<file path="src/rtl/seg_pkg.sv">
// Shared types and constants for the seg_scan_ctrl time-multiplexed 7-segment scanner.
package seg_pkg;

    typedef enum logic [1:0] {
        IDLE  = 2'd0,
        DRIVE = 2'd1,
        GAP   = 2'd2
    } scan_state_e;

    localparam logic [3:0] BCD_BLANK      = 4'hF;
    localparam int         NUM_DIGITS_MIN = 2;
    localparam int         NUM_DIGITS_MAX = 8;

    function automatic bit num_digits_legal(input int n);
        return (n >= NUM_DIGITS_MIN) && (n <= NUM_DIGITS_MAX);
    endfunction

endpackage

</file>
<file path="src/rtl/scan_timer.sv">
// Down-counting dwell/gap timer: start loads the terminal count (cycles - 1),
// done pulses on the last counted cycle, clr abandons the count.
module scan_timer #(
    parameter int W = 2
) (
    input  logic         clk,
    input  logic         rst,
    input  logic         start,
    input  logic         clr,
    input  logic [W-1:0] length,
    output logic         done
);

    logic [W-1:0] cnt_q, cnt_d;
    logic         busy_q, busy_d;

    always_comb begin
        // NOTE: defaults first, so no path through this block can infer a latch.
        cnt_d  = cnt_q;
        busy_d = busy_q;
        if (clr) begin
            cnt_d  = '0;
            busy_d = 1'b0;
        end else if (start) begin
            cnt_d  = length;
            busy_d = 1'b1;
        end else if (busy_q) begin
            if (cnt_q == '0) begin
                busy_d = 1'b0;
            end else begin
                cnt_d = cnt_q - 1'b1;
            end
        end
    end

    // NOTE: non-blocking assignments so every flop samples pre-edge values.
    always_ff @(posedge clk or posedge rst) begin
        if (rst) begin
            cnt_q  <= '0;
            busy_q <= 1'b0;
        end else begin
            cnt_q  <= cnt_d;
            busy_q <= busy_d;
        end
    end

    assign done = busy_q && (cnt_q == '0);

endmodule

</file>
<file path="src/rtl/seg_scan_ctrl.sv">
// Time-multiplexed 7-segment digit scanner with a frame-synchronous shadow register.
// Define SEG_SCAN_LZB_EN to enable leading-zero blanking.
module seg_scan_ctrl
    import seg_pkg::*;
#(
    parameter int NUM_DIGITS   = 4,
    parameter int DWELL_CYCLES = 50000,
    parameter int GAP_CYCLES   = 2
) (
    input  logic                    clk,
    input  logic                    rst,
    input  logic                    en,
    input  logic [4*NUM_DIGITS-1:0] bcd_in,
    input  logic                    load,
    output logic                    load_ack,
    output logic [3:0]              bcd_out,
    output logic [NUM_DIGITS-1:0]   digit_sel,
    output logic                    frame_done
);

    localparam int               IDX_W     = $clog2(NUM_DIGITS);
    localparam int               CNT_W     = $clog2(DWELL_CYCLES);
    localparam logic [IDX_W-1:0] LAST_IDX  = IDX_W'(NUM_DIGITS - 1);
    localparam logic [CNT_W-1:0] DWELL_LEN = CNT_W'(DWELL_CYCLES - 1);
    localparam logic [CNT_W-1:0] GAP_LEN   = CNT_W'((GAP_CYCLES > 0) ? GAP_CYCLES - 1 : 0);

    if (!num_digits_legal(NUM_DIGITS)) begin : g_bad_num_digits
        $error("seg_scan_ctrl: NUM_DIGITS must be in 2..8");
    end

    scan_state_e             state_q, state_d;
    logic [IDX_W-1:0]        idx_q, idx_d, idx_next;
    logic [4*NUM_DIGITS-1:0] shadow_q;
    logic                    load_ack_q;
    logic                    capture;
    logic                    tmr_start, tmr_clr, tmr_done;
    logic [CNT_W-1:0]        tmr_len;
    logic [3:0]              digit_raw, digit_val;

    scan_timer #(.W(CNT_W)) u_timer (
        .clk    (clk),
        .rst    (rst),
        .start  (tmr_start),
        .clr    (tmr_clr),
        .length (tmr_len),
        .done   (tmr_done)
    );

    assign idx_next = (idx_q == LAST_IDX) ? '0 : idx_q + 1'b1;

    always_comb begin
        state_d    = state_q;
        idx_d      = idx_q;
        tmr_start  = 1'b0;
        tmr_clr    = 1'b0;
        tmr_len    = DWELL_LEN;
        capture    = 1'b0;
        frame_done = 1'b0;
        case (state_q)
            IDLE: begin
                // Capture takes priority so the first frame after enable shows the new value.
                if (load && !load_ack_q) begin
                    capture = 1'b1;
                end else if (en) begin
                    state_d   = DRIVE;
                    idx_d     = '0;
                    tmr_start = 1'b1;
                end
            end
            DRIVE: begin
                if (tmr_done && (idx_q == LAST_IDX)) begin
                    frame_done = 1'b1;
                    capture    = load && !load_ack_q;
                end
                if (!en) begin
                    state_d = IDLE;
                    idx_d   = '0;
                    tmr_clr = 1'b1;
                end else if (tmr_done) begin
                    tmr_start = 1'b1;
                    if (GAP_CYCLES > 0) begin
                        state_d = GAP;
                        tmr_len = GAP_LEN;
                    end else begin
                        idx_d = idx_next;
                    end
                end
            end
            GAP: begin
                if (!en) begin
                    state_d = IDLE;
                    idx_d   = '0;
                    tmr_clr = 1'b1;
                end else if (tmr_done) begin
                    state_d   = DRIVE;
                    idx_d     = idx_next;
                    tmr_start = 1'b1;
                end
            end
            default: begin
                state_d = IDLE;
                idx_d   = '0;
            end
        endcase
    end

    // NOTE: the shadow is a register bank, not a RAM, so it is reset to blank codes.
    always_ff @(posedge clk or posedge rst) begin
        if (rst) begin
            state_q    <= IDLE;
            idx_q      <= '0;
            shadow_q   <= {NUM_DIGITS{BCD_BLANK}};
            load_ack_q <= 1'b0;
        end else begin
            state_q    <= state_d;
            idx_q      <= idx_d;
            load_ack_q <= capture;
            if (capture) begin
                shadow_q <= bcd_in;
            end
        end
    end

    assign digit_raw = shadow_q[{idx_q, 2'b00} +: 4];

`ifdef SEG_SCAN_LZB_EN
    logic [NUM_DIGITS-1:0] lz_blank;

    always_comb begin
        logic zero_run;
        zero_run = 1'b1;
        lz_blank = '0;
        for (int i = NUM_DIGITS - 1; i >= 1; i--) begin
            zero_run    = zero_run && (shadow_q[4*i +: 4] == 4'h0);
            lz_blank[i] = zero_run;
        end
    end

    assign digit_val = lz_blank[idx_q] ? BCD_BLANK : digit_raw;
`else
    assign digit_val = digit_raw;
`endif

    always_comb begin
        digit_sel = '1;
        bcd_out   = BCD_BLANK;
        if (state_q == DRIVE) begin
            bcd_out = digit_val;
            for (int i = 0; i < NUM_DIGITS; i++) begin
                digit_sel[i] = (idx_q != IDX_W'(i));
            end
        end
    end

    assign load_ack = load_ack_q;

endmodule

</file>
<file path="config.mk">
export PLATFORM = ihp-sg13g2
export DESIGN_NAME = seg_scan_ctrl
export DESIGN_NICKNAME = d
export VERILOG_FILES = /design/src/rtl/seg_pkg.sv /design/src/rtl/scan_timer.sv /design/src/rtl/seg_scan_ctrl.sv
export SDC_FILE = /design/constraint.sdc
export NUM_CORES = 1
export LEC_CHECK = 0
export BUFFER_PORTS_ARGS = -buffer_cell sg13g2_buf_4
export CAP_MARGIN = 0
export CORE_ASPECT_RATIO = 1.4
export CORE_UTILIZATION = 53
export CTS_CLUSTER_DIAMETER = 40
export DETAILED_ROUTE_END_ITERATION = 10
export PLACE_DENSITY = 0.82
export RECOVER_POWER = 100
export SLEW_MARGIN = 25
export SYNTH_ARGS = -nofsm -noshare
export SYNTH_HDL_FRONTEND = slang
export SYNTH_HIERARCHICAL = 1
export SYNTH_SLANG_ARGS = --single-unit
</file>
<file path="constraint.sdc">
create_clock -name clk -period 4.8 [get_ports clk]
set_input_delay 0.24 -clock clk [delete_from_list [all_inputs] [get_ports clk]]
set_output_delay 0.24 -clock clk [all_outputs]
set_load 0.005 [all_outputs]
</file>
Word-level counts from Yosys, hierarchy flattened
Index checks and enable logic that the tools add are counted.
- bits in registers: 38
- bits of input ports: 20
- output and inout port bits: 10
- $add $sub $neg: 2
- eq/ne operators: 12
- shifts and indexed selects: 1
- mux-type cells: 39
- reduce and logical (&&, ||, !) cells: 12
- operators by type and width (kind ; count):
    2-to-1 mux 16 bit ; 7
    2-to-1 mux 2 bit ; 12
    zero test 16 bit ; 1
    indexed part select 16 x 5 -> 4 bit ; 1
    subtractor 16 x 1 -> 16 bit, second input constant ; 1
    2-to-1 mux 1 bit ; 14
    one-hot mux 2 bit (3 select lines) ; 2
    != test 2 bit, second input constant ; 5
    != test 3 bit, second input constant ; 3
    2-to-1 mux 4 bit ; 2
    AND reduction 4 bit ; 2
    == test 2 bit, second input constant ; 2
    one-hot mux 1 bit (2 select lines) ; 2
    logical AND 1 bit ; 3
    nonzero test 3 bit ; 1
    adder 2 x 1 -> 2 bit, second input constant ; 1
    == test 2 x 1 -> 1 bit, second input constant ; 1
    zero test 2 bit ; 1
    != test 2 x 1 -> 1 bit, second input constant ; 1
    AND reduction 2 bit ; 1
    nonzero test 2 bit ; 1
    OR reduction 2 bit ; 1
    zero test 1 bit ; 1

Longest topological paths before layout
Gate-level depths: netlist of the first run.
- depth in word-level cells: 7
- gate-level depth with buffers: 11

By module
Netlist of the first run, hierarchy kept.
- by module, submodules not included (module ; times used ; cells an instance ; area each (µm²) ; seq. area each (µm²)):
    seg_scan_ctrl ; 1 ; 117 ; 2140.9 ; 1028.8
    scan_timer ; 1 ; 131 ; 1906.9 ; 832.8

Least setup slack after synthesis of the first run
OpenSTA, ideal clock, no wires.
- path type: register -> register
- start point: register u_timer.cnt_q[3]
- end point: register u_timer.cnt_q[3]
- data arrival time: 1.730 ns
- data required time: 4.675 ns
- slack: 2.945 ns
- stages on the path, launching flop included: 11
- clock period less this slack: 1.855 ns
- cell sequence: dfrbpq_1 -> nor4_2 -> nand3_1 -> nor3_1 -> a21oi_1 -> a221oi_1 -> buf_1 -> inv_1 -> buf_1 -> o21ai_1 -> a21oi_1
- cells in the longest elaborated chain, start to end: 7
- ends and longest elaborated chain (item ; RTL line ; source):
    start, declared ; scan_timer.sv:14 ; logic [W-1:0] cnt_q, cnt_d;
    start signal, assigned ; scan_timer.sv:42 ; cnt_q <= cnt_d;
    zero test 16 bit * ; scan_timer.sv:47 ; assign done = busy_q && (cnt_q == '0);
    logical AND 1 bit * ; scan_timer.sv:47 ;
    named net tmr_done ; seg_scan_ctrl.sv:36 ; logic tmr_start, tmr_clr, tmr_done;
    2-to-1 mux 1 bit * ; seg_scan_ctrl.sv:79, seg_scan_ctrl.sv:94 ;
    2-to-1 mux 1 bit * ; seg_scan_ctrl.sv:90 ; if (!en) begin
    one-hot mux 1 bit (2 select lines) * ; seg_scan_ctrl.sv:59 ; case (state_q)
    named net tmr_start ; seg_scan_ctrl.sv:36 ;
    != test 3 bit (no source line) (tied with other cells) ; -- ;
    AND reduction 2 bit (no source line) / 2-to-1 mux 16 bit (equally long branches) ; -- ;
The timed path passes the listed nets; every way through them passes the cells marked *. The select of a mux whose other input is x is not followed.
A chain may end at the register's enable or synchronous reset.

Final worst setup path of the first run
- start point: register u_timer.busy_q
- end point: register u_timer.cnt_q[9]
- cells in the longest elaborated chain, start to end: 6
- ends and longest elaborated chain (item ; RTL line ; source):
    start, declared ; scan_timer.sv:15 ; logic busy_q, busy_d;
    start signal, assigned ; scan_timer.sv:43 ; busy_q <= busy_d;
    logical AND 1 bit * ; scan_timer.sv:47 ;
    named net tmr_done ; seg_scan_ctrl.sv:36 ;
    2-to-1 mux 1 bit * ; seg_scan_ctrl.sv:79, seg_scan_ctrl.sv:94 ;
    2-to-1 mux 1 bit * ; seg_scan_ctrl.sv:90 ;
    one-hot mux 1 bit (2 select lines) * ; seg_scan_ctrl.sv:59 ;
    named net tmr_start ; seg_scan_ctrl.sv:36 ;
    != test 3 bit (no source line) (tied with other cells) ; -- ;
    AND reduction 2 bit (no source line) / 2-to-1 mux 16 bit (equally long branches) ; -- ;
The timed path passes the listed nets; every way through them passes the cells marked *.

==> impl.org, run 1 <==
** Status
- Result of the run :: completed

** Clocking
- Post-CTS repair changed the size of 0 cells.
- TritonCTS clock tree :: built
- The cell sitting at the root of the clock tree is a sg13g2_buf_4.
- Latest clock arrival within the worst-skew pair :: 0.23 ns
- Clock-pin slew was measured on the worst setup and hold paths at 0.04 ns.
- TritonCTS created 9 clock buffers.
- Number of clock sinks seen by CTS :: 38
- Once the clock tree was built, the setup fixing pass inserted 0 buffers.
- The H-tree was split into 3 levels.
- After clock tree synthesis, the flow added hold-fix buffers numbering 0.
- The clock passes through at most 2 buffers.

** Worst setup path
- The largest single stage delay on the critical path is 0.42 ns.
- Together, buffers and inverters on the worst path number 3.
- Top cell family by delay on the critical path :: simple AND/OR/NAND/NOR gates
- The critical path starts at u_timer/busy_q.
- Startpoint types :: flip-flop
- Critical Path Sink Type :: flip-flop
- Maximum fanout along the worst path :: 8
- Startpoint of the worst-slack reg-to-reg timing path :: u_timer/busy_q
- Walking the worst path, the cells encountered are nor2b_1, nand3_1, nor3_1, a21oi_1, a221oi_1, inv_1, buf_1, buf_1, o21ai_1, a21oi_1.
- Highest-delay cell along the critical path :: sg13g2_nor3_1
- STA puts the critical path data required time at between 4 and 5 ns.
- The critical path is of the reg2reg type.
- At the worst endpoint, the arrival time is 2.39 ns.

** Routing
- After the first detailed-routing iteration, the DRC count stood at roughly 140.
- Number of search-and-repair iterations in the first detailed-routing pass :: 4
- Detailed-routed wire length on Metal3 :: 2.66 mm
- Detailed-route vias per instance :: 6.33
- Routed length per placed instance :: about 23 um
- Post-route ant nets :: 0
- Across all layers, the routed design uses 1893 vias.
- Drt drc :: 0
- Total Metal4 wirelength after detailed routing :: 303 um
- Final wirelength :: 6.92 mm
- Routed length on Metal2 :: between 3 and 4 mm

** Final layout
- Final instance count without filler cells :: 299
- Relative to the synthesized area, the layout overhead comes to 13.0%.
- Nets :: 319
- Share of post-route cells with drive strength above 1 :: 0.144
- After routing the design area is approximately 0.0046 mm2.
- The number of antenna diodes in the final layout is 0.
- Filler cell count :: 374

** Global routing
- Antenna violations before repair :: 0
- Summed over all layers, the global routing overflow is 0.
- Wire length of the first global-routing pass :: 11.5 mm
- Entering global routing, the biggest net connects 9 pins.
- GRT Overall Usage :: 0.0687
- The number of global-route vias before repair came to 1915.

** Timing
- Setup repair after global routing missed its margin :: no
- Final worst path period need :: 2.29 ns
- Measured against its own limit, the worst slew margin works out to 0.819.
- At the pin with the least slew margin, the transition time is roughly 0.45 ns.
- Pins over their slew limit :: 0
- Number of hold-slack violations in the final timing report :: 0
- Setup violations remaining at the end of the flow were counted as 0.
- Clock skew on the completed layout was measured at 0.00594 ns.
- Post-route setup TNS :: 0 ns
- Period Utilization, post-route :: 0.478
- Highest Clock Rate :: 436 MHz
- Final worst hold slack :: 0.150 ns
- Number of max-fanout violations in the final report :: 0

** Place
- Number of cells after detailed placement :: 288
- Dpl cell area :: 0.00445 mm2
- Final estimated routing congestion in global placement :: 0.507
- Detailed placement HPWL :: 5.36 mm
- In this run the tool buffered the top-level ports with 29 buffer cells.

** Synth
- In the post-synthesis netlist, the biggest area contributors are sg13g2_dfrbpq_1 (46%), sg13g2_a21oi_1 (10%), sg13g2_o21ai_1 (3.8%).
- Ranked by instance count, the synthesized netlist is headed by sg13g2_a21oi_1 (45), sg13g2_dfrbpq_1 (38), sg13g2_o21ai_1 (17).
- After synthesis the netlist holds a flip-flop and latch count of 38.
- Mean instance size in the synthesized netlist :: approximately 16 um2
- Top-count cell post-synth :: sg13g2_a21oi_1
- Most common flop cell mapped by yosys :: sg13g2_dfrbpq_1
- Synthesis produced roughly 250 cells.
- Of the post-synthesis cell area, the dominant cell type holds 0.460.
- Share of synthesized area occupied by flip-flops and latches :: 0.460
- Post-synth cell types :: 35
- Dominant cell type by area after synthesis :: sg13g2_dfrbpq_1
- Count of yosys warnings during synthesis :: 4
- Cell Area, Synth :: 0.00405 mm2

** Run
- Max cap viols :: 0

** Floorplanning
- 30 I/O pins were placed.
- The initial utilization of the core area, before any placement, comes to 0.561.
- Core Footprint :: 0.00722 mm2
- The floorplan step set the die width to 109 um.
- Area of the die :: approximately 0.015 mm2
- Y dimension of the die :: between 100 and 150 um
- During tapcell insertion the tool placed 0 well taps.
- Placement Rows :: 26

** Pwr
- Across the VDD grid, the largest voltage drop is ~1.2 mV.
- In this run the power density over the cells is 177 mW/mm2.
- Overall power consumption :: 811 uW
- In this run the static leakage power is roughly 190 nW.

** Min path
- Beginning of the worst hold path :: bcd_in[4]
- The worst hold path belongs to the class in2reg.
logic make-up after synthesis:
group	share of synthesized area
xor+xnor	0.0215
mux	0.0421
buf+inv	0.0753
simple gates	0.197
flops	0.460
compound gates	0.201
other cells	0.00359
state kept, by name, indices dropped and copies added, names as in the netlist:
name	count
load_ack	1
state_q	2
shadow_q	16
u_timer/busy_q	1
idx_q	2
u_timer/cnt_q	16
power by group:
part / switching, mW / internal (mW) / total, mW
registers: 0.0317 / 0.503 / 0.535
clock network: 0.0708 / 0.0699 / 0.141
logic: 0.0717 / 0.0637 / 0.135
metal layers:
metal	share of wire	GRT usage	up-vias
Metal1	-	-	999
Metal2	0.57	0.201	837
Metal3	0.38	0.0892	57
Metal4	0.044	0	0
Metal5	0	0	-
through the flow:
step	utilization	setup slack (ns)
global route	0.634	2.21
CTS	0.635	2.52
floorplan	-	2.94
detailed placement	0.616	2.55
global placement	0.616	2.69
finish	0.634	2.51
cell type report:
type / count / area (um2) / area share
multi-input combinational: 177 / 1850 / 0.405
clock inverter: 2 / 10.9 / 0.00238
sequential: 38 / 1860 / 0.407
tie: 8 / 58.1 / 0.0127
timing repair buffer: 49 / 566 / 0.124
inverter: 16 / 92.5 / 0.0202
clock buffer: 9 / 131 / 0.0286
worst paths after layout:
path | endpoint | slack (ns) | cells past startpoint
setup / recovery | u_timer/cnt_q[9] | 2.51 | 10
hold reg to reg | shadow_q[0] | 0.29 | 2
max in group asynchronous | shadow_q[9] | 3.97 | 3
hold / removal | shadow_q[4] | 0.15 | 2
setup reg to reg | u_timer/cnt_q[9] | 2.51 | 10
min in group asynchronous | u_timer/cnt_q[7] | 0.45 | 2
cells in the final DEF, fill, tap and decap left out, types with 2 or more instances in the layout:
cell / n
sg13g2_a21oi_1: 46
sg13g2_a21oi_2: 9
sg13g2_a221oi_1: 5
sg13g2_a22oi_1: 3
sg13g2_and2_1: 4
sg13g2_and3_1: 2
sg13g2_buf_1: 20
sg13g2_buf_4: 27
sg13g2_dfrbpq_1: 38
sg13g2_dlygate4sd2_1: 11
sg13g2_inv_1: 17
sg13g2_mux4_1: 4
sg13g2_nand2_1: 17
sg13g2_nand2b_1: 8
sg13g2_nand3_1: 13
sg13g2_nand3b_1: 2
sg13g2_nor2_1: 13
sg13g2_nor2_2: 2
sg13g2_nor2b_1: 8
sg13g2_nor3_1: 7
sg13g2_nor4_1: 3
sg13g2_nor4_2: 2
sg13g2_o21ai_1: 17
sg13g2_or2_1: 2
sg13g2_tielo: 7
sg13g2_xnor2_1: 2
sg13g2_xor2_1: 4
(Power assumes the default switching activity.)
==> run 2, diff against run 1 <==
Settings changed: CORE_UTILIZATION 53 to 52, PLACE_DENSITY 0.82 to 0.84.
Clock period 4.8 ns to 1.9 ns, I/O delays scaled along.
==> run 2 against run 1 <==
Net effect: hold slack got worse by 0.10 ns; fmax increased by 33%; largest cell class unchanged; sequential share of layout area fell by 2.7 points; clock power increased to 2.6 times the previous value; sequential cell count stayed put.
==> impl.org, run 2 (synthesis gave the netlist of run 1 again) <==
** Clocking
- The clock transition at the registers of the reported paths came to 0.04 ns (about the same).
- Deepest clock path buffer count :: 2 (unchanged)
- TritonCTS built the clock tree.
- The number of post-CTS setup repair buffers was 0 (unchanged).
- Number of clock sinks seen by CTS :: 38 (unchanged)
- The clock insertion delay at the later pin of the skew report is 0.23 ns (about the same).
- H-Tree Depth :: 3 (unchanged)
- Total CTS buffers :: 9 (unchanged)
- In this run the clock root is driven by a sg13g2_buf_4.

** Floorplanning
- Tapcell count :: 0 (unchanged)
- The initial cell density of the core was 0.537 (-0.0243).
- Y dimension of the die :: 139 um (+0.72%)
- Placement Rows :: 27 (+3.8%)
- The standard cell core area is 0.00754 mm2 (+4.5%).
- Chip Width :: 110 um (+0.65%)
- The die footprint came to 0.0153 mm2 (+1.4%).
- Number of ports placed on the die boundary :: 30 (unchanged)

** Final layout
- The number of antenna cells inserted is 0 (unchanged).
- The post-layout net count was 343 (+7.5%).
- In the layout the commonest cells are sg13g2_a21oi_1 (47), sg13g2_dfrbpq_1 (38), sg13g2_buf_4 (34), sg13g2_buf_1 (26).
- The fraction of layout cells with a size suffix above 1 came to 0.164 (+0.0203).
- Relative to the synthesized area, the layout overhead comes to 21.1%.
- Final instance count without filler cells :: 323 (+8.0%)
- Most common cell after layout, fill and taps aside :: sg13g2_a21oi_1
- Largest regs :: shadow_q x16, u_timer/cnt_q x16

** Timing
- Setup repair after global routing missed its margin :: no
- Final worst hold slack :: 0.0468 ns (-0.103 ns)
- Period Utilization, post-route :: 0.908 (+0.430)
- Number of max-fanout violations in the final report :: 0 (unchanged)
- The total negative setup slack is 0 ns (unchanged).
- Slew at the pin closest to its max-slew limit :: 0.284 ns (-0.170 ns)
- Finish-stage setup viols :: 0 (unchanged)
- The final clock skew was 0.00635 ns (+0.000409 ns).
- Pins over their slew limit :: 0 (unchanged)
- The hold violation count in the final report was 0 (unchanged).
- Final worst path period need :: 1.73 ns (-0.568 ns)
- Slew headroom :: 0.887 (+0.0677)
- Highest Clock Rate :: 580 MHz (+33%)

** Routing
- The number of remaining DRC errors came to 0 (unchanged).
- The initial DRC count was 239 (+77%).
- Post-route ant nets :: 0 (unchanged)
- Routed length on Metal2 :: 4.72 mm (+19%)
- The via density per instance came to 6.40 (+1.1%).
- Detailed-routed wire length on Metal3 :: 2.85 mm (+7.3%)
- The average wire per cell in the routed design is 25.0 um (+7.9%).
- Total Metal4 wirelength after detailed routing :: 492 um (+62%)
- Final wirelength :: 8.07 mm (+17%)
- Total via count in the routed design :: 2067 (+9.2%)
- Number of search-and-repair iterations in the first detailed-routing pass :: 4 (unchanged)

** Min path
- Type of the worst min-delay path :: in2reg
- The instance count along the most critical hold path came to 3 (+1).
- The path with the worst hold slack has its endpoint at state_q[0].
- In this run the most critical hold path is launched from en.

** Global routing
- The Metal2 demand-to-capacity share in global routing came to 0.243 (+0.0417).
- Congestion Overflow GR :: 0 (unchanged)
- The Metal3 usage in global routing is 0.0866 (-0.00264).
- The Metal4 track demand over resource is 0 (unchanged).
- Via count of the first global-routing pass :: 1972 (+3.0%)
- Global route hottest layer :: Metal2
- The pin count of the biggest net entering global routing is 9 (unchanged).
- The overall fraction of global-route tracks in use came to 0.0767 (+0.00803).
- The number of antenna violations at the first check in global routing was 0 (unchanged).
- The first-pass GRT wire length came to 12.8 mm (+11%).

** Worst setup path
- The delay of the slowest critical-path stage was 0.24 ns (-0.18 ns).
- The largest individual stage delay along the critical path comes from the cell sg13g2_dfrbpq_1.
- The count of buffering cells on the critical path with inverters included was 2 (-1).
- The worst setup path is launched from a flip-flop.
- By instance count, the cell type seen most on the critical path is sg13g2_buf_1.
- Startpoint of the worst-slack reg-to-reg timing path :: u_timer/busy_q
- The depth of the worst register-to-register path was 9 (-1).
- The maximum fanout along the worst path is 8 (unchanged).
- Critical Path Sink Type :: flip-flop
- In this design, the largest share of critical-path delay is due to simple AND/OR/NAND/NOR gates.
- The critical path goes through nor2b_2, nand3_1, nor3_2, nand2_1, o21ai_1, buf_1, buf_1, a21oi_1, a21oi_2.
- The required time of the critical path is 2.01 ns (-2.89 ns).
- WP data arrival :: 1.83 ns (-0.56 ns)
- End of the worst register-to-register path :: shadow_q[6]
- Category of the critical setup timing path :: reg2reg
- The slack of the worst reg-to-reg path is 0.17 ns (-2.33 ns).

** Pwr
- Power density over cell area :: 429 mW/mm2 (+140%)
- Pleak :: 196 nW (+4.7%)
- The worst supply voltage drop on vdd is 3.15 mV (+150%).

** Status
- Result of the run :: completed

** Place
- The weighted congestion reported at the end of routability-driven placement was 0.520 (+2.4%).
- Input/output buffers :: 29 (unchanged)
- Number of cells after detailed placement :: 296 (+2.8%)
- Detailed placement HPWL :: 5.81 mm (+8.5%)

** Run
- Max cap viols :: 0 (unchanged)
-- run 2: cell count changes in the layout (fill, tap and decap cells not counted) --
cell,change
sg13g2_nor3_2,+1
sg13g2_dlygate4sd2_1,-7
sg13g2_a21oi_2,-1
sg13g2_nor2b_1,-1
sg13g2_buf_2,+2
sg13g2_dlygate4sd3_1,+16
sg13g2_buf_4,+7
sg13g2_nor3_1,-1
sg13g2_nor2b_2,+1
sg13g2_a21oi_1,+1
sg13g2_buf_1,+6
-- run 2: cell type report --
class	instances	area (um2)
clock buffers	9	131
clock inverters	2	10.9
tie cells	8	58.1
repair buffers	73	889
flip-flops and latches	38	1860
inverters	16	92.5
fillers	382	2640
multi-input cells	177	1860
-- run 2: how the worst max path moves through the flow --
stage | startpoint | endpoint | cells past startpoint
6_report | u_timer/busy_q | shadow_q[6] | 9
5_1_grt | u_timer/busy_q | shadow_q[10] | 9
4_1_cts | u_timer/busy_q | u_timer/cnt_q[6] | 9
3_5_place_dp | u_timer/busy_q | u_timer/cnt_q[6] | 9
3_3_place_gp | u_timer/cnt_q[5] | u_timer/cnt_q[6] | 9
2_1_floorplan | u_timer/cnt_q[3] | u_timer/cnt_q[3] | 10
-- run 2: through the flow --
step           area, um2  total power [mW]  worst slack, ns  utilization
6_report            4900              2.10            0.175        0.650
5_1_grt             4900              2.21          0.00947        0.650
4_1_cts             4840              2.10           0.0522        0.642
3_5_place_dp        4510              1.73           0.0787        0.597
3_3_place_gp        4510              1.71            0.257        0.597
2_1_floorplan       4090              1.61           0.0446            -
-- run 2: worst min-delay path, cell delays in order --
cell and delay, ns:
sg13g2_buf_4 0.08, sg13g2_nand3_1 0.04, sg13g2_nor2_1 0.03
-- run 2: what timing repair did --
item / 4_1_cts / 5_1_grt
hold buffers: 12 / 4
setup endpoints to repair: 0 / 16
gates resized for setup: 0 / 2
endpoints found under the hold margin: 12 / 4
-- run 2: power by group --
group	total (mW)	switching [mW]	internal [mW]
logic	0.384	0.197	0.188
registers	1.36	0.0850	1.27
clock network	0.363	0.186	0.177
total	2.10	0.468	1.64
-- run 2: metal layers --
layer   part of all wire  vias up
Metal1                 -     1041
Metal2              0.59      933
Metal3              0.35       93
Metal4             0.061        0
Metal5                 0        -
==> run 3, diff against run 2 <==
==> constraint.sdc (replaced) <==
create_clock -name clk -period 1.9 [get_ports clk]
set_input_delay 0.19 -clock clk [delete_from_list [all_inputs] [get_ports clk]]
set_output_delay 0.19 -clock clk [all_outputs]
set_load 0.005 [all_outputs]
==> run 3 against run 2 <==
Net effect: total power decreased by 1.4%; highest routed layer is now Metal5; sequential cell count unchanged; largest cell class is now multi-input gates; fmax decreased by 1.9%; critical path type unchanged; clock power decreased by 1%; die area unchanged; utilization decreased by 3.3 points; cell count decreased by 4.6%; hold slack improved by 0.050 ns; sequential share of layout area increased by 2.0 points; critical endpoint is now shadow_q[9]; setup slack got worse by 0.034 ns; critical path depth increased by 1; non-clock buffer count decreased by 15.
==> impl.org, run 3 (synthesis gave the netlist of run 1 again) <==
** Status
- Result of the run :: completed

** Global routing
- Antenna violations before repair :: 0 (unchanged)
- The overall fraction of global-route tracks in use is 0.0713 (-0.00541).
- Wire length of the first global-routing pass :: 12.1 mm (-5.6%)
- Congestion Overflow GR :: 0 (unchanged)
- The number of global-route vias before repair is 1940 (-1.6%).
- Pin count of the biggest net entering global routing :: 9 (unchanged)

** Floorplanning
- Starting density of the core :: 0.537 (unchanged)
- The die footprint is 0.0153 mm2 (unchanged).
- Chip Width :: 110 um (unchanged)
- The height of the die is 139 um (unchanged).
- The number of placement rows came to 27 (unchanged).
- The standard cell core area was 0.00754 mm2 (unchanged).
- Number of ports placed on the die boundary :: 30 (unchanged)
- Tapcell count :: 0 (unchanged)

** Worst setup path
- The maximum fanout along the worst path came to 8 (unchanged).
- Series of cell instances along the critical path :: nor4_2, nand3_1, nor3_2, buf_2, nand2_2, o21ai_1, buf_1, buf_1, a21oi_1, a21oi_2
- Critical Path Sink Type :: flip-flop
- STA classifies the critical path startpoint as a flip-flop.
- The data arrival time of the critical path is 1.87 ns (+0.04 ns).
- The delay of the slowest critical-path stage was 0.21 ns (-0.03 ns).
- Among all stages on the critical path, the largest delay is contributed by sg13g2_dfrbpq_1.
- The worst setup path is of the reg2reg kind.
- The required time of the critical path was 2.01 ns (about the same).
- Counting stages on the worst path, the most repeated cell is sg13g2_buf_1.

** Routing
- Number of search-and-repair iterations in the first detailed-routing pass :: 4 (unchanged)
- Routed length per placed instance :: 24.0 um (-4.0%)
- Drt drc :: 0 (unchanged)
- The routed length on Metal2 came to 4.41 mm (-6.6%).
- The final antenna-violating net count was 0 (unchanged).
- The sum of Metal3 wire segment lengths after detailed routing came to 2.70 mm (-5.3%).
- Total via count in the routed design :: 1958 (-5.3%)
- The total wire length came to 7.38 mm (-8.5%).
- Starting DRC count in detailed routing :: 202 (-15%)
- The wire length on Metal4 came to 250 um (-49%).
- Detailed-route vias per instance :: 6.36 (-0.66%)

** Timing
- The maximum frequency from static timing analysis was 569 MHz (-1.9%).
- The number of pins exceeding their max-slew limit in the final report is 0 (unchanged).
- Period Utilization, post-route :: 0.926 (+0.0177)
- Post-route setup TNS :: 0 ns (unchanged)
- The final worst setup slack came to 0.141 ns (-0.0337 ns).
- Finish-stage setup viols :: 0 (unchanged)
- The minimum hold slack came to 0.0972 ns (+0.0504 ns).
- The hold violation count in the final report is 0 (unchanged).
- The worst slew margin relative to its limit was 0.891 (+0.00426).
- Slew at the pin closest to its max-slew limit :: 0.274 ns (-0.0107 ns)
- Number of max-fanout violations in the final report :: 0 (unchanged)
- Clock skew after layout :: 0.00600 ns (-0.000356 ns)
- Setup repair after global routing missed its margin :: no
- The minimum clock period was 1.76 ns (+0.0337 ns).

** Clocking
- The count of clock tree sinks came to 38 (unchanged).
- The tree is rooted in a sg13g2_buf_4.
- The clock transition at the registers of the reported paths came to 0.04 ns (about the same).
- H-Tree Depth :: 3 (unchanged)
- Total CTS buffers :: 9 (unchanged)
- Latest clock arrival within the worst-skew pair :: 0.23 ns (about the same)
- Deepest clock path buffer count :: 2 (unchanged)
- TritonCTS built the clock tree.

** Min path
- The worst hold path belongs to the class in2reg.

** Pwr
- Power density over cell area :: 446 mW/mm2 (+3.8%)
- Pleak :: 203 nW (+3.5%)
- The worst supply voltage drop on vdd came to 2.12 mV (-33%).

** Final layout
- Final instance count without filler cells :: 308 (-4.6%)
- The number of antenna cells inserted is 0 (unchanged).
- Largest regs :: shadow_q x16, u_timer/cnt_q x16
- Signed area change from the synthesized netlist to the final layout :: 15.0%
- The library cell used most frequently in the layout, excluding fill and tap cells, is sg13g2_a21oi_1.
- Commonest cells after routing, fill and taps aside :: sg13g2_a21oi_1 (47), sg13g2_dfrbpq_1 (38), sg13g2_buf_4 (27), sg13g2_buf_1 (25)
- The fraction of layout cells with a size suffix above 1 is 0.159 (-0.00500).
- Nets :: 328 (-4.4%)

** Place
- The HPWL reported at the end of detailed placement came to 5.73 mm (-1.4%).
- Input/output buffers :: 29 (unchanged)
- The weighted congestion reported at the end of routability-driven placement came to 0.521 (+0.21%).
- The worst setup slack before clock tree synthesis was 0.0909 ns (+0.0122 ns).
- Number of cells after detailed placement :: 296 (unchanged)

** Run
- Max cap viols :: 0 (unchanged)
==> run 3: cell count changes in the layout (fill, tap and decap cells not counted) <==
cell,before,now
sg13g2_dlygate4sd3_1,16,0
sg13g2_buf_4,34,27
sg13g2_dlygate4sd2_1,4,11
sg13g2_buf_2,2,4
sg13g2_buf_1,26,25
sg13g2_nand2_1,17,16
sg13g2_nand2_2,1,2
==> run 3: per-stage QoR <==
step	power (mW)	area, um2	utilization
floorplan	1.61	4090	-
global placement	1.71	4510	0.597
detailed placement	1.72	4510	0.597
CTS	2.08	4650	0.616
global route	2.17	4660	0.617
finish	2.07	4660	0.617
==> run 3: final timing paths <==
kind	startpoint	to	slack [ns]	cells after the start
max in group asynchronous	rst	shadow_q[1]	1.14	3
min	bcd_in[10]	shadow_q[10]	0.1	2
max	u_timer/cnt_q[3]	shadow_q[9]	0.14	10
min in group asynchronous	rst	u_timer/cnt_q[13]	0.32	2
max reg2reg	u_timer/cnt_q[3]	shadow_q[9]	0.14	10
min reg2reg	shadow_q[14]	shadow_q[14]	0.29	2
==> run 3: worst max-delay path, delay by kind of cell, from the launching register on <==
kind	cells	cell delay (ns)
compound gates	3	0.35
buf+inv	3	0.47
flops	1	0.21
simple gates	4	0.60
==> run 3: power by group <==
group          internal [mW]  total, mW  switching [mW]
combinational          0.169      0.360           0.191
clock                  0.176      0.358           0.181
sequential              1.27       1.36          0.0847
==> run 3: final cells by class <==
class | count | area [um2]
Tie cell | 8 | 58.1
Multi-Input combinational cell | 177 | 1860
Clock inverter | 2 | 10.9
Sequential cell | 38 | 1860
Inverter | 16 | 92.5
Timing Repair Buffer | 58 | 639
Clock buffer | 9 | 131
Fill cell | 411 | 2890
==> run 3: timing repair <==
action                                  in CTS  in global routing
hold buffers                                 0                  0
gates resized for setup                      0                  2
setup buffers                                0                  1
endpoints found under the setup margin       0                 19
==> run 3: metal layers <==
layer,global-route usage,share of wire,vias to the layer above
Metal5,0,0.0024,-
Metal4,0.00286,0.034,2
Metal3,0.0885,0.37,58
Metal2,0.212,0.60,882
Metal1,-,-,1016
